File: src/rtl/io_chan_seq.sv
// io_chan_seq: multi-channel character I/O sequencer.
//
// The sequencer binds to one of N_CHAN character devices under CPU command.
// In input mode it assembles CHAR_W-bit codes into signed words and pushes
// them into a small first-word-fall-through FIFO. In output mode it breaks
// CPU words into a sign char, NDIG magnitude digits (MSB first) and a MARK.
//
// Ports
//   CLOCK, rst                       clock, synchronous active-high reset
//   start, dir, sel, halt            command: begin / direction / channel / end
//   dev_in_data/valid/ready          per-channel device input chars
//   dev_out_data/valid/ready         shared output char, one-hot valid
//   word_in/_valid/_ready            CPU word to be emitted
//   word_out/_valid/_ready           FIFO head, popped on handshake
//   ready, done, overflow            idle, completion pulse, sticky digit loss
//
// state    | meaning
// ---------+-----------------------------------------------------------
// IDLE     | waiting for start with a legal channel
// IN       | accepting chars from the bound device
// FLUSH    | pushing the assembled word, then back to IN or IDLE
// OUT_WAIT | waiting for a CPU word (or halt)
// EMIT     | presenting sign, digits and MARK to the bound device
module io_chan_seq #(
  parameter int N_CHAN     = 4,
  parameter int CHAR_W     = 5,
  parameter int WORD_W     = 29,
  parameter int FIFO_DEPTH = 4,
  parameter int SEL_W      = (N_CHAN > 1) ? $clog2(N_CHAN) : 1
) (
  input  logic                     CLOCK,
  input  logic                     rst,
  input  logic                     start,
  input  logic                     dir,
  input  logic [SEL_W-1:0]         sel,
  input  logic                     halt,
  input  logic [N_CHAN*CHAR_W-1:0] dev_in_data,
  input  logic [N_CHAN-1:0]        dev_in_valid,
  output logic [N_CHAN-1:0]        dev_in_ready,
  output logic [CHAR_W-1:0]        dev_out_data,
  output logic [N_CHAN-1:0]        dev_out_valid,
  input  logic [N_CHAN-1:0]        dev_out_ready,
  input  logic [WORD_W-1:0]        word_in,
  input  logic                     word_in_valid,
  output logic                     word_in_ready,
  output logic [WORD_W-1:0]        word_out,
  output logic                     word_out_valid,
  input  logic                     word_out_ready,
  output logic                     ready,
  output logic                     done,
  output logic                     overflow
);

  localparam int DIG_W  = CHAR_W - 1;
  localparam int MAG_W  = WORD_W - 1;
  localparam int NDIG   = MAG_W / DIG_W;
  localparam int CNT_W  = $clog2(NDIG + 1);
  localparam int IDX_W  = $clog2(NDIG + 2);
  localparam int PTR_W  = (FIFO_DEPTH > 1) ? $clog2(FIFO_DEPTH) : 1;
  localparam int FCNT_W = $clog2(FIFO_DEPTH + 1);

  localparam logic [DIG_W-1:0] P_STOP  = DIG_W'(0);
  localparam logic [DIG_W-1:0] P_MARK  = DIG_W'(1);
  localparam logic [DIG_W-1:0] P_MINUS = DIG_W'(2);
  localparam logic [DIG_W-1:0] P_PLUS  = DIG_W'(3);
  localparam logic [SEL_W:0]   N_CHAN_V = (SEL_W + 1)'(N_CHAN);

  typedef enum logic [2:0] {
    S_IDLE, S_IN, S_FLUSH, S_OUT_WAIT, S_EMIT
  } state_t;

  state_t state, state_nxt;

  logic [SEL_W-1:0]  sel_q;
  logic [MAG_W-1:0]  asm_q;
  logic [CNT_W-1:0]  dig_cnt;
  logic              sign_q;
  logic              ovf_q;
  logic              ret_in_q;
  logic              halt_pend_q;
  logic [MAG_W-1:0]  out_mag;
  logic              out_sign;
  logic [IDX_W-1:0]  idx;
  logic              done_q;

  logic [WORD_W-1:0] mem [FIFO_DEPTH];
  logic [PTR_W-1:0]  rd_ptr, wr_ptr;
  logic [FCNT_W-1:0] fcnt;

  logic [CHAR_W-1:0] ch;
  logic [DIG_W-1:0]  payload;
  logic              sel_ok, start_ok, in_fire, is_ctrl, is_data;
  logic              is_stop, is_mark, is_minus, is_plus, has_data;
  logic              fifo_full, push, pop, win_fire, out_fire, last_idx;
  logic [N_CHAN-1:0] chan_onehot;

  assign sel_ok      = ({1'b0, sel} < N_CHAN_V);
  assign start_ok    = (state == S_IDLE) && start && sel_ok;
  assign ch          = dev_in_data[sel_q*CHAR_W +: CHAR_W];
  assign payload     = ch[DIG_W-1:0];
  assign is_ctrl     = ch[CHAR_W-1];
  assign in_fire     = (state == S_IN) && !halt && dev_in_valid[sel_q];
  assign is_data     = in_fire && !is_ctrl;
  assign is_stop     = in_fire && is_ctrl && (payload == P_STOP);
  assign is_mark     = in_fire && is_ctrl && (payload == P_MARK);
  assign is_minus    = in_fire && is_ctrl && (payload == P_MINUS);
  assign is_plus     = in_fire && is_ctrl && (payload == P_PLUS);
  assign has_data    = (dig_cnt != '0) || sign_q;
  assign fifo_full   = (fcnt == FCNT_W'(FIFO_DEPTH));
  // A pop in the same cycle does not make room for a push when full.
  assign push        = (state == S_FLUSH) && !fifo_full;
  assign pop         = word_out_ready && (fcnt != '0);
  assign win_fire    = (state == S_OUT_WAIT) && word_in_valid && !halt && !halt_pend_q;
  assign out_fire    = (state == S_EMIT) && dev_out_ready[sel_q];
  assign last_idx    = (idx == IDX_W'(NDIG + 1));
  assign chan_onehot = N_CHAN'(1) << sel_q;

  // State register
  always_ff @(posedge CLOCK) begin
    if (rst) state <= S_IDLE;
    else     state <= state_nxt;
  end

  // Next-state logic
  always_comb begin
    state_nxt = state;
    case (state)
      S_IDLE:     if (start_ok) state_nxt = dir ? S_OUT_WAIT : S_IN;
      S_IN: begin
        // halt behaves exactly like a received STOP
        if (halt || is_stop) state_nxt = has_data ? S_FLUSH : S_IDLE;
        else if (is_mark)    state_nxt = S_FLUSH;
      end
      S_FLUSH:    if (push) state_nxt = ret_in_q ? S_IN : S_IDLE;
      S_OUT_WAIT: begin
        if (halt || halt_pend_q) state_nxt = S_IDLE;
        else if (win_fire)       state_nxt = S_EMIT;
      end
      S_EMIT:     if (out_fire && last_idx) state_nxt = S_OUT_WAIT;
      default:    state_nxt = S_IDLE;
    endcase
  end

  // Output logic
  always_comb begin
    ready         = (state == S_IDLE);
    done          = done_q;
    overflow      = ovf_q;
    dev_in_ready  = '0;
    dev_out_valid = '0;
    dev_out_data  = '0;
    word_in_ready = 1'b0;
    if (state == S_IN && !halt) dev_in_ready = chan_onehot;
    if (state == S_OUT_WAIT)    word_in_ready = !halt && !halt_pend_q;
    if (state == S_EMIT) begin
      dev_out_valid = chan_onehot;
      if (idx == '0)    dev_out_data = {1'b1, out_sign ? P_MINUS : P_PLUS};
      else if (last_idx) dev_out_data = {1'b1, P_MARK};
      else              dev_out_data = {1'b0, out_mag[MAG_W-1 -: DIG_W]};
    end
    word_out_valid = (fcnt != '0);
    word_out       = word_out_valid ? mem[rd_ptr] : '0;
  end

  // Assembly / disassembly datapath
  always_ff @(posedge CLOCK) begin
    if (rst) begin
      sel_q       <= '0;
      asm_q       <= '0;
      dig_cnt     <= '0;
      sign_q      <= 1'b0;
      ovf_q       <= 1'b0;
      ret_in_q    <= 1'b0;
      halt_pend_q <= 1'b0;
      out_mag     <= '0;
      out_sign    <= 1'b0;
      idx         <= '0;
      done_q      <= 1'b0;
    end else begin
      done_q <= (state != S_IDLE) && (state_nxt == S_IDLE);
      case (state)
        S_IDLE: begin
          if (start_ok) begin
            sel_q       <= sel;
            asm_q       <= '0;
            dig_cnt     <= '0;
            sign_q      <= 1'b0;
            ovf_q       <= 1'b0;
            halt_pend_q <= 1'b0;
          end
        end
        S_IN: begin
          if (is_data) begin
            asm_q <= MAG_W'({asm_q, payload});
            if (dig_cnt != CNT_W'(NDIG)) dig_cnt <= dig_cnt + CNT_W'(1);
            else if (asm_q[MAG_W-1 -: DIG_W] != '0) ovf_q <= 1'b1;
          end
          if (is_minus) sign_q <= 1'b1;
          if (is_plus)  sign_q <= 1'b0;
          if (state_nxt == S_FLUSH) ret_in_q <= is_mark;
        end
        S_FLUSH: begin
          if (push) begin
            asm_q   <= '0;
            dig_cnt <= '0;
            sign_q  <= 1'b0;
          end
        end
        S_OUT_WAIT: begin
          if (win_fire) begin
            out_mag  <= word_in[WORD_W-1:1];
            out_sign <= word_in[0];
            idx      <= '0;
          end
          if (state_nxt == S_IDLE) halt_pend_q <= 1'b0;
        end
        S_EMIT: begin
          // halt is remembered so the word in flight finishes with its MARK
          if (halt) halt_pend_q <= 1'b1;
          if (out_fire) begin
            idx <= idx + IDX_W'(1);
            if (idx != '0 && !last_idx) out_mag <= out_mag << DIG_W;
          end
        end
        default: ;
      endcase
    end
  end

  // Word FIFO pointers and occupancy
  always_ff @(posedge CLOCK) begin
    if (rst) begin
      rd_ptr <= '0;
      wr_ptr <= '0;
      fcnt   <= '0;
    end else begin
      if (push) wr_ptr <= (wr_ptr == PTR_W'(FIFO_DEPTH - 1)) ? '0 : wr_ptr + PTR_W'(1);
      if (pop)  rd_ptr <= (rd_ptr == PTR_W'(FIFO_DEPTH - 1)) ? '0 : rd_ptr + PTR_W'(1);
      if (push && !pop)      fcnt <= fcnt + FCNT_W'(1);
      else if (pop && !push) fcnt <= fcnt - FCNT_W'(1);
    end
  end

  // Storage needs no reset: the head is masked while the FIFO is empty.
  always_ff @(posedge CLOCK) begin
    if (push) mem[wr_ptr] <= {asm_q, sign_q};
  end

endmodule
File: config.mk
export PLATFORM = asap7
export DESIGN_NAME = io_chan_seq
export DESIGN_NICKNAME = d
export VERILOG_FILES = /design/src/rtl/io_chan_seq.sv
export SDC_FILE = /design/constraint.sdc
export NUM_CORES = 1
export LEC_CHECK = 0
export BUFFER_PORTS_ARGS = -buffer_cell BUFx2_ASAP7_75t_R
export CORE_ASPECT_RATIO = 0.9
export CORE_MARGIN = 0.75
export CORE_UTILIZATION = 35
export CORNER = TC
export CTS_CLUSTER_DIAMETER = 30
export DETAILED_ROUTE_END_ITERATION = 10
export GPL_ROUTABILITY_DRIVEN = 0
export PLACE_DENSITY_LB_ADDON = 0.1
export SYNTH_ARGS = -nofsm -noshare
export SYNTH_HDL_FRONTEND = slang
export SYNTH_SLANG_ARGS = --single-unit
File: constraint.sdc
# times in ps, capacitances in fF
create_clock -name CLOCK -period 410 [get_ports CLOCK]
set_input_delay 82 -clock CLOCK [delete_from_list [all_inputs] [get_ports CLOCK]]
set_output_delay 82 -clock CLOCK [all_outputs]
set_load 0.5 [all_outputs]
After elaboration in Yosys (flattened, before gate mapping)
Memories as Yosys holds them, arrays and structs flattened. A register that Yosys moved wholly into a read port is not among the register bits.
Index checks and enable logic that the tools add are counted.
{"block": "op_classes", "n_mul": 1, "n_eq_ne": 25, "order_cmp": 1, "shifts": 2, "reduce_logical": 55, "muxes": 59, "addsub": 6}
{"op": "2-to-1 mux 28 bit", "count": 6}
{"op": "case mux 28 bit (3 select lines)", "count": 1}
{"op": "case mux 28 bit (2 select lines)", "count": 1}
{"op": "2-to-1 mux 3 bit", "count": 13}
{"op": "2-to-1 mux 29 bit", "count": 1}
{"op": "logical AND 1 bit", "count": 21}
{"op": "indexed part select 20 x 6 -> 5 bit", "count": 1}
{"op": "2-to-1 mux 1 bit", "count": 16}
{"op": "2-to-1 mux 4 bit", "count": 4}
{"op": "AND reduction 4 bit", "count": 4}
{"op": "2-to-1 mux 5 bit", "count": 3}
{"op": "case mux 3 bit (5 select lines)", "count": 1}
{"op": "nonzero test 3 bit", "count": 5}
{"op": "2-to-1 mux 2 bit", "count": 6}
{"op": "!= test 2 bit (second input constant)", "count": 6}
{"op": "!= test 2 x 1 -> 1 bit (second input constant)", "count": 5}
{"op": "AND reduction 5 bit", "count": 2}
{"op": "equality test 3 x 2 -> 1 bit (second input constant)", "count": 3}
{"op": "case mux 3 bit (3 select lines)", "count": 1}
{"op": "equality test 4 x 2 -> 1 bit (second input constant)", "count": 2}
{"op": "zero test 4 bit", "count": 2}
{"op": "case mux 4 bit (2 select lines)", "count": 1}
{"op": "nonzero test 4 bit", "count": 2}
{"op": "zero test 1 bit", "count": 7}
{"op": "other kinds (21)", "count": 35}
{"block": "word_totals", "ram_bits": 116, "in_bits": 66, "wordCells": 165, "mem_count": 1, "regBits": 81}
{"memory": "mem", "depth": 4, "word_bits": 29, "read_ports": 1, "rd_ports_with_merged_regs": 1, "wr": 1, "line": "86", "rtl": "logic [WORD_W-1:0] mem [FIFO_DEPTH];"}

Logic depth before layout (Yosys ltp)
{"block": "logic_depth", "depth_word": 11, "depth_mapped": 9}

Worst setup path before layout
No wires, ideal clock.
{"block": "synth_path", "kind": "register to register", "from": "register sel_q[1]", "to": "register asm_q[21]", "path_slack_ps": 94.8, "path_stages_with_launch": 8, "t_arrival_ps": 293.8, "synth_period_minus_slack_ps": 315.2, "required_time_ps": 388.5, "path_buffers": 1, "setup_time_ps": 21.5, "path_cell_list": "DFFHQNx1 INVx1 OA211x2 NOR2x1 NOR2x2 BUFx2 OR3x1 AOI21x1"}
{"block": "synth_between", "elab_chain_cells": 6, "elab_cells_between_ends": 9, "classes_between": "mul: 1; eq/ne: 1; shift: 1; mux: 2; reduce/logical: 4"}
{"element": "from (decl)", "line": "74", "rtl": "logic [SEL_W-1:0] sel_q;"}
{"element": "from (signal assigned)", "line": "184", "rtl": "sel_q <= sel;"}
{"element": "multiplier 2 x 3 -> 5 bit or binary-select mux 1 bit (select 2 bit) (tied branches)", "line": "99, 102"}
{"element": "indexed part select 20 x 6 -> 5 bit or 2-to-1 mux 1 bit (tied branches)", "line": "99, 102"}
{"element": "zero test 1 bit or logical AND 1 bit (tied branches)", "line": "103, 102"}
{"element": "logical AND 1 bit (*)", "line": "103", "rtl": "assign is_data = in_fire && !is_ctrl;"}
{"element": "!= test 2 bit (no source line) (*)"}
{"element": "AND reduction 4 bit (no source line) (*)"}
{"element": "to (signal assigned)", "line": "194", "rtl": "asm_q <= MAG_W'({asm_q, payload});"}
{"element": "to (decl)", "line": "75", "rtl": "logic [MAG_W-1:0] asm_q;"}
Mark *: on every way between the ends. The rest lies on a longest branch, timed or not. The select of a mux whose other input is x is not followed.
A chain may end at the register's enable or synchronous reset.

==> impl_metrics.json <==
{
  "status": "finished clean",
  "initial_core_util": 0.3544,
  "min_path_type": "in2reg",
  "seq_area_frac_synth": 0.3974,
  "slew_viol_final": 0,
  "die_area_um2": 480.8,
  "wl_m2_um": 1481,
  "crit_family": "compound AO/OA/AOI/OAI gates",
  "fin_skew_ps": 7.449,
  "p_leak_nw": 152.9,
  "synth.avg_cell_area_um2": 0.1312,
  "rows": 71,
  "die_h_um": 20.88,
  "max-clock-path-buffers": 2,
  "layout_commonest_cell": "DFFHQNx1",
  "arrival_ps": 324,
  "grt-ovfl-total": 0,
  "synth_ff_type": "DFFHQNx1",
  "min_from": "rst",
  "cts_resized": 0,
  "endpoint_kind": "primary output",
  "routed_wl_um": 3088,
  "first_global_vias": 9192,
  "core_area_um2": 412.0,
  "finalCritPeriodShare": 0.9912,
  "worst_ep_required_time_ps": 328,
  "synthCells": 1113,
  "syn_area_um2": 146.0,
  "slowest_stage": "DFFHQNx3",
  "dr.pass1.iters": 3,
  "hold_violations": 0,
  "wl_m3_um": 1384,
  "path_cells": "BUFx10, OA211x2, OA21x2, BUFx2",
  "clk_pin_slew_ps": 14,
  "synth_cell_types": 34,
  "cellPowerDensity_nw_per_um2": 11760,
  "dp_hpwl_um": 2024,
  "cts_setup_buffers": 0,
  "netlist.area_leader.share": 0.3974,
  "tns_ps": 0,
  "viasPerCell": 7.308,
  "fin_ws_ps": 3.627,
  "setup_violations": 0,
  "ir_drop_v": 0.005019,
  "synth_area_leader_cell": "DFFHQNx1",
  "wl_per_cell_um": 2.301,
  "m4WireLength_um": 164,
  "clockRootBuffer": "BUFx8",
  "drt_iter0_drc": 260,
  "fin_crit_ps": 406.4,
  "htree_levels": 4,
  "cp_max_fo": 66,
  "chipWidth_um": 23.03,
  "cts_made_buffers": 17,
  "max_freq_mhz": 2461,
  "nets": 1253,
  "area_growth_pct": 11.11,
  "ctsHoldBuffers": 0,
  "n_antenna_cell": 0,
  "ant_nets": 0,
  "drc_errors": 0,
  "instances_no_fill": 1342,
  "critical_path_class": "reg2out",
  "drive_above_1_share": 0.3517,
  "drv_cap": 0,
  "grt.total_usage": 0.07917,
  "cts_tree": "done",
  "grt_max_degree": 67,
  "finalPower_mw": 1.909,
  "worst_pin_slew_ps": 147.6,
  "rsz0062_at_grt": "false",
  "ios": 113,
  "port_buffers": 112,
  "ys_async_sr_fraction": 0,
  "yosysWarningCount": 1,
  "synth.area.top_cells": "DFFHQNx1, AOI21x1, NAND2x1",
  "cp-start-kind": "flip-flop",
  "final_cell_mix": "DFFHQNx1, NAND2x1, AOI21x1",
  "clock-sinks": 199,
  "vias": 9807,
  "slowest_delay_ps": 72,
  "clock_latency_ps": 84,
  "path_buf_inv": 2,
  "place_inst": 1310,
  "r2r-start": "state[2]$_SDFF_PP0_",
  "maxSlewHeadroom": 0.5386,
  "grt_pass1_wl_um": 4829,
  "syn_nets": 1179,
  "post-place-ws_ps": 53.17,
  "ys_seq_elements": 199
}
[logic make-up after synthesis]
kind of cell              Yosys count  share of synthesized area
AOI/OAI and AO/OA                 353                     0.2938
xor gates and xnor gates            4                   0.004393
buffers and inverters             186                    0.07837
DFF                               199                     0.3974
and+or+nand+nor                   371                     0.2260
[flip-flops by register name (all words and copies together), names as in the netlist, named ones only]
signal / cells
mem: 116
asm_q: 28
out_mag: 28
idx: 4
dig_cnt: 3
fcnt: 3
state: 3
rd_ptr: 2
sel_q: 2
wr_ptr: 2
done: 1
halt_pend_q: 1
out_sign: 1
overflow: 1
ret_in_q: 1
sign_q: 1
[area by class of cell]
| class | instances | area [um^2] |
|---|---|---|
| clock inverter | 7 | 0.8165 |
| clock buffer | 25 | 6.823 |
| sequential | 199 | 58.06 |
| tap | 142 | 4.141 |
| multi-input combinational | 728 | 76.56 |
| timing repair buffer | 146 | 11.68 |
| inverter | 95 | 4.184 |
| fill | 2031 | 249.7 |
[layer usage]
metal,track usage,share of wire,vias up
M5,0.01582,0.018,2
M2,0.2038,0.48,5408
M4,0.02505,0.053,69
M7,0,0,-
M1,-,-,3989
M6,0,0,0
M3,0.1433,0.45,339
[path summary, 6_finish.rpt]
| check | end | slack [ps] | cells after the start |
|---|---|---|---|
| setup / recovery | word_out[2] | 4 | 4 |
| hold / removal | idx[2]$_SDFFE_PP0P_ | 25 | 2 |
| setup reg to reg | out_mag[21]$_SDFFE_PP0P_ | 46 | 6 |
| hold reg to reg | mem[3][19]$_DFFE_PP_ | 52 | 1 |
[through the flow]
step / instance area [um^2] / hold WS [ps] / util
after floorplan: 146.0 / 51.53 / -
after global placement: 154.5 / 52.56 / 0.3751
after detailed placement: 154.5 / 53.22 / 0.3751
after CTS: 162.2 / 21.97 / 0.3937
after global routing: 162.3 / 21.32 / 0.3938
final: 162.3 / 24.60 / 0.3938
[cell usage after synthesis, types with 5 or more instances]
master	number
AND2x2	46
AOI21x1	121
AND3x1	73
NAND2x1	137
OA211x2	98
DFFHQNx1	199
BUFx2	83
AO21x1	13
AO211x2	8
OR3x1	66
AO32x1	5
OA21x2	70
AOI211x1	30
OR2x2	12
INVx1	94
NOR2x1	21
[worst reg2reg max path: cells and delay by family, from the launching register on]
kind                   cells  stage delay (ps)
AO/OA/AOI/OAI              2               69
AND/OR/NAND/NOR            2              119
flip-flops                 1               84
buffers and inverters      2               71
[where the power goes]
group | total (mW) | leakage [nW] | internal (mW) | switching, mW
registers | 0.808 | 44.1 | 0.734 | 0.0744
clock network | 0.599 | 11.3 | 0.358 | 0.241
logic | 0.501 | 97.5 | 0.290 | 0.212
No activity file was read; power rests on OpenSTA's default activity.
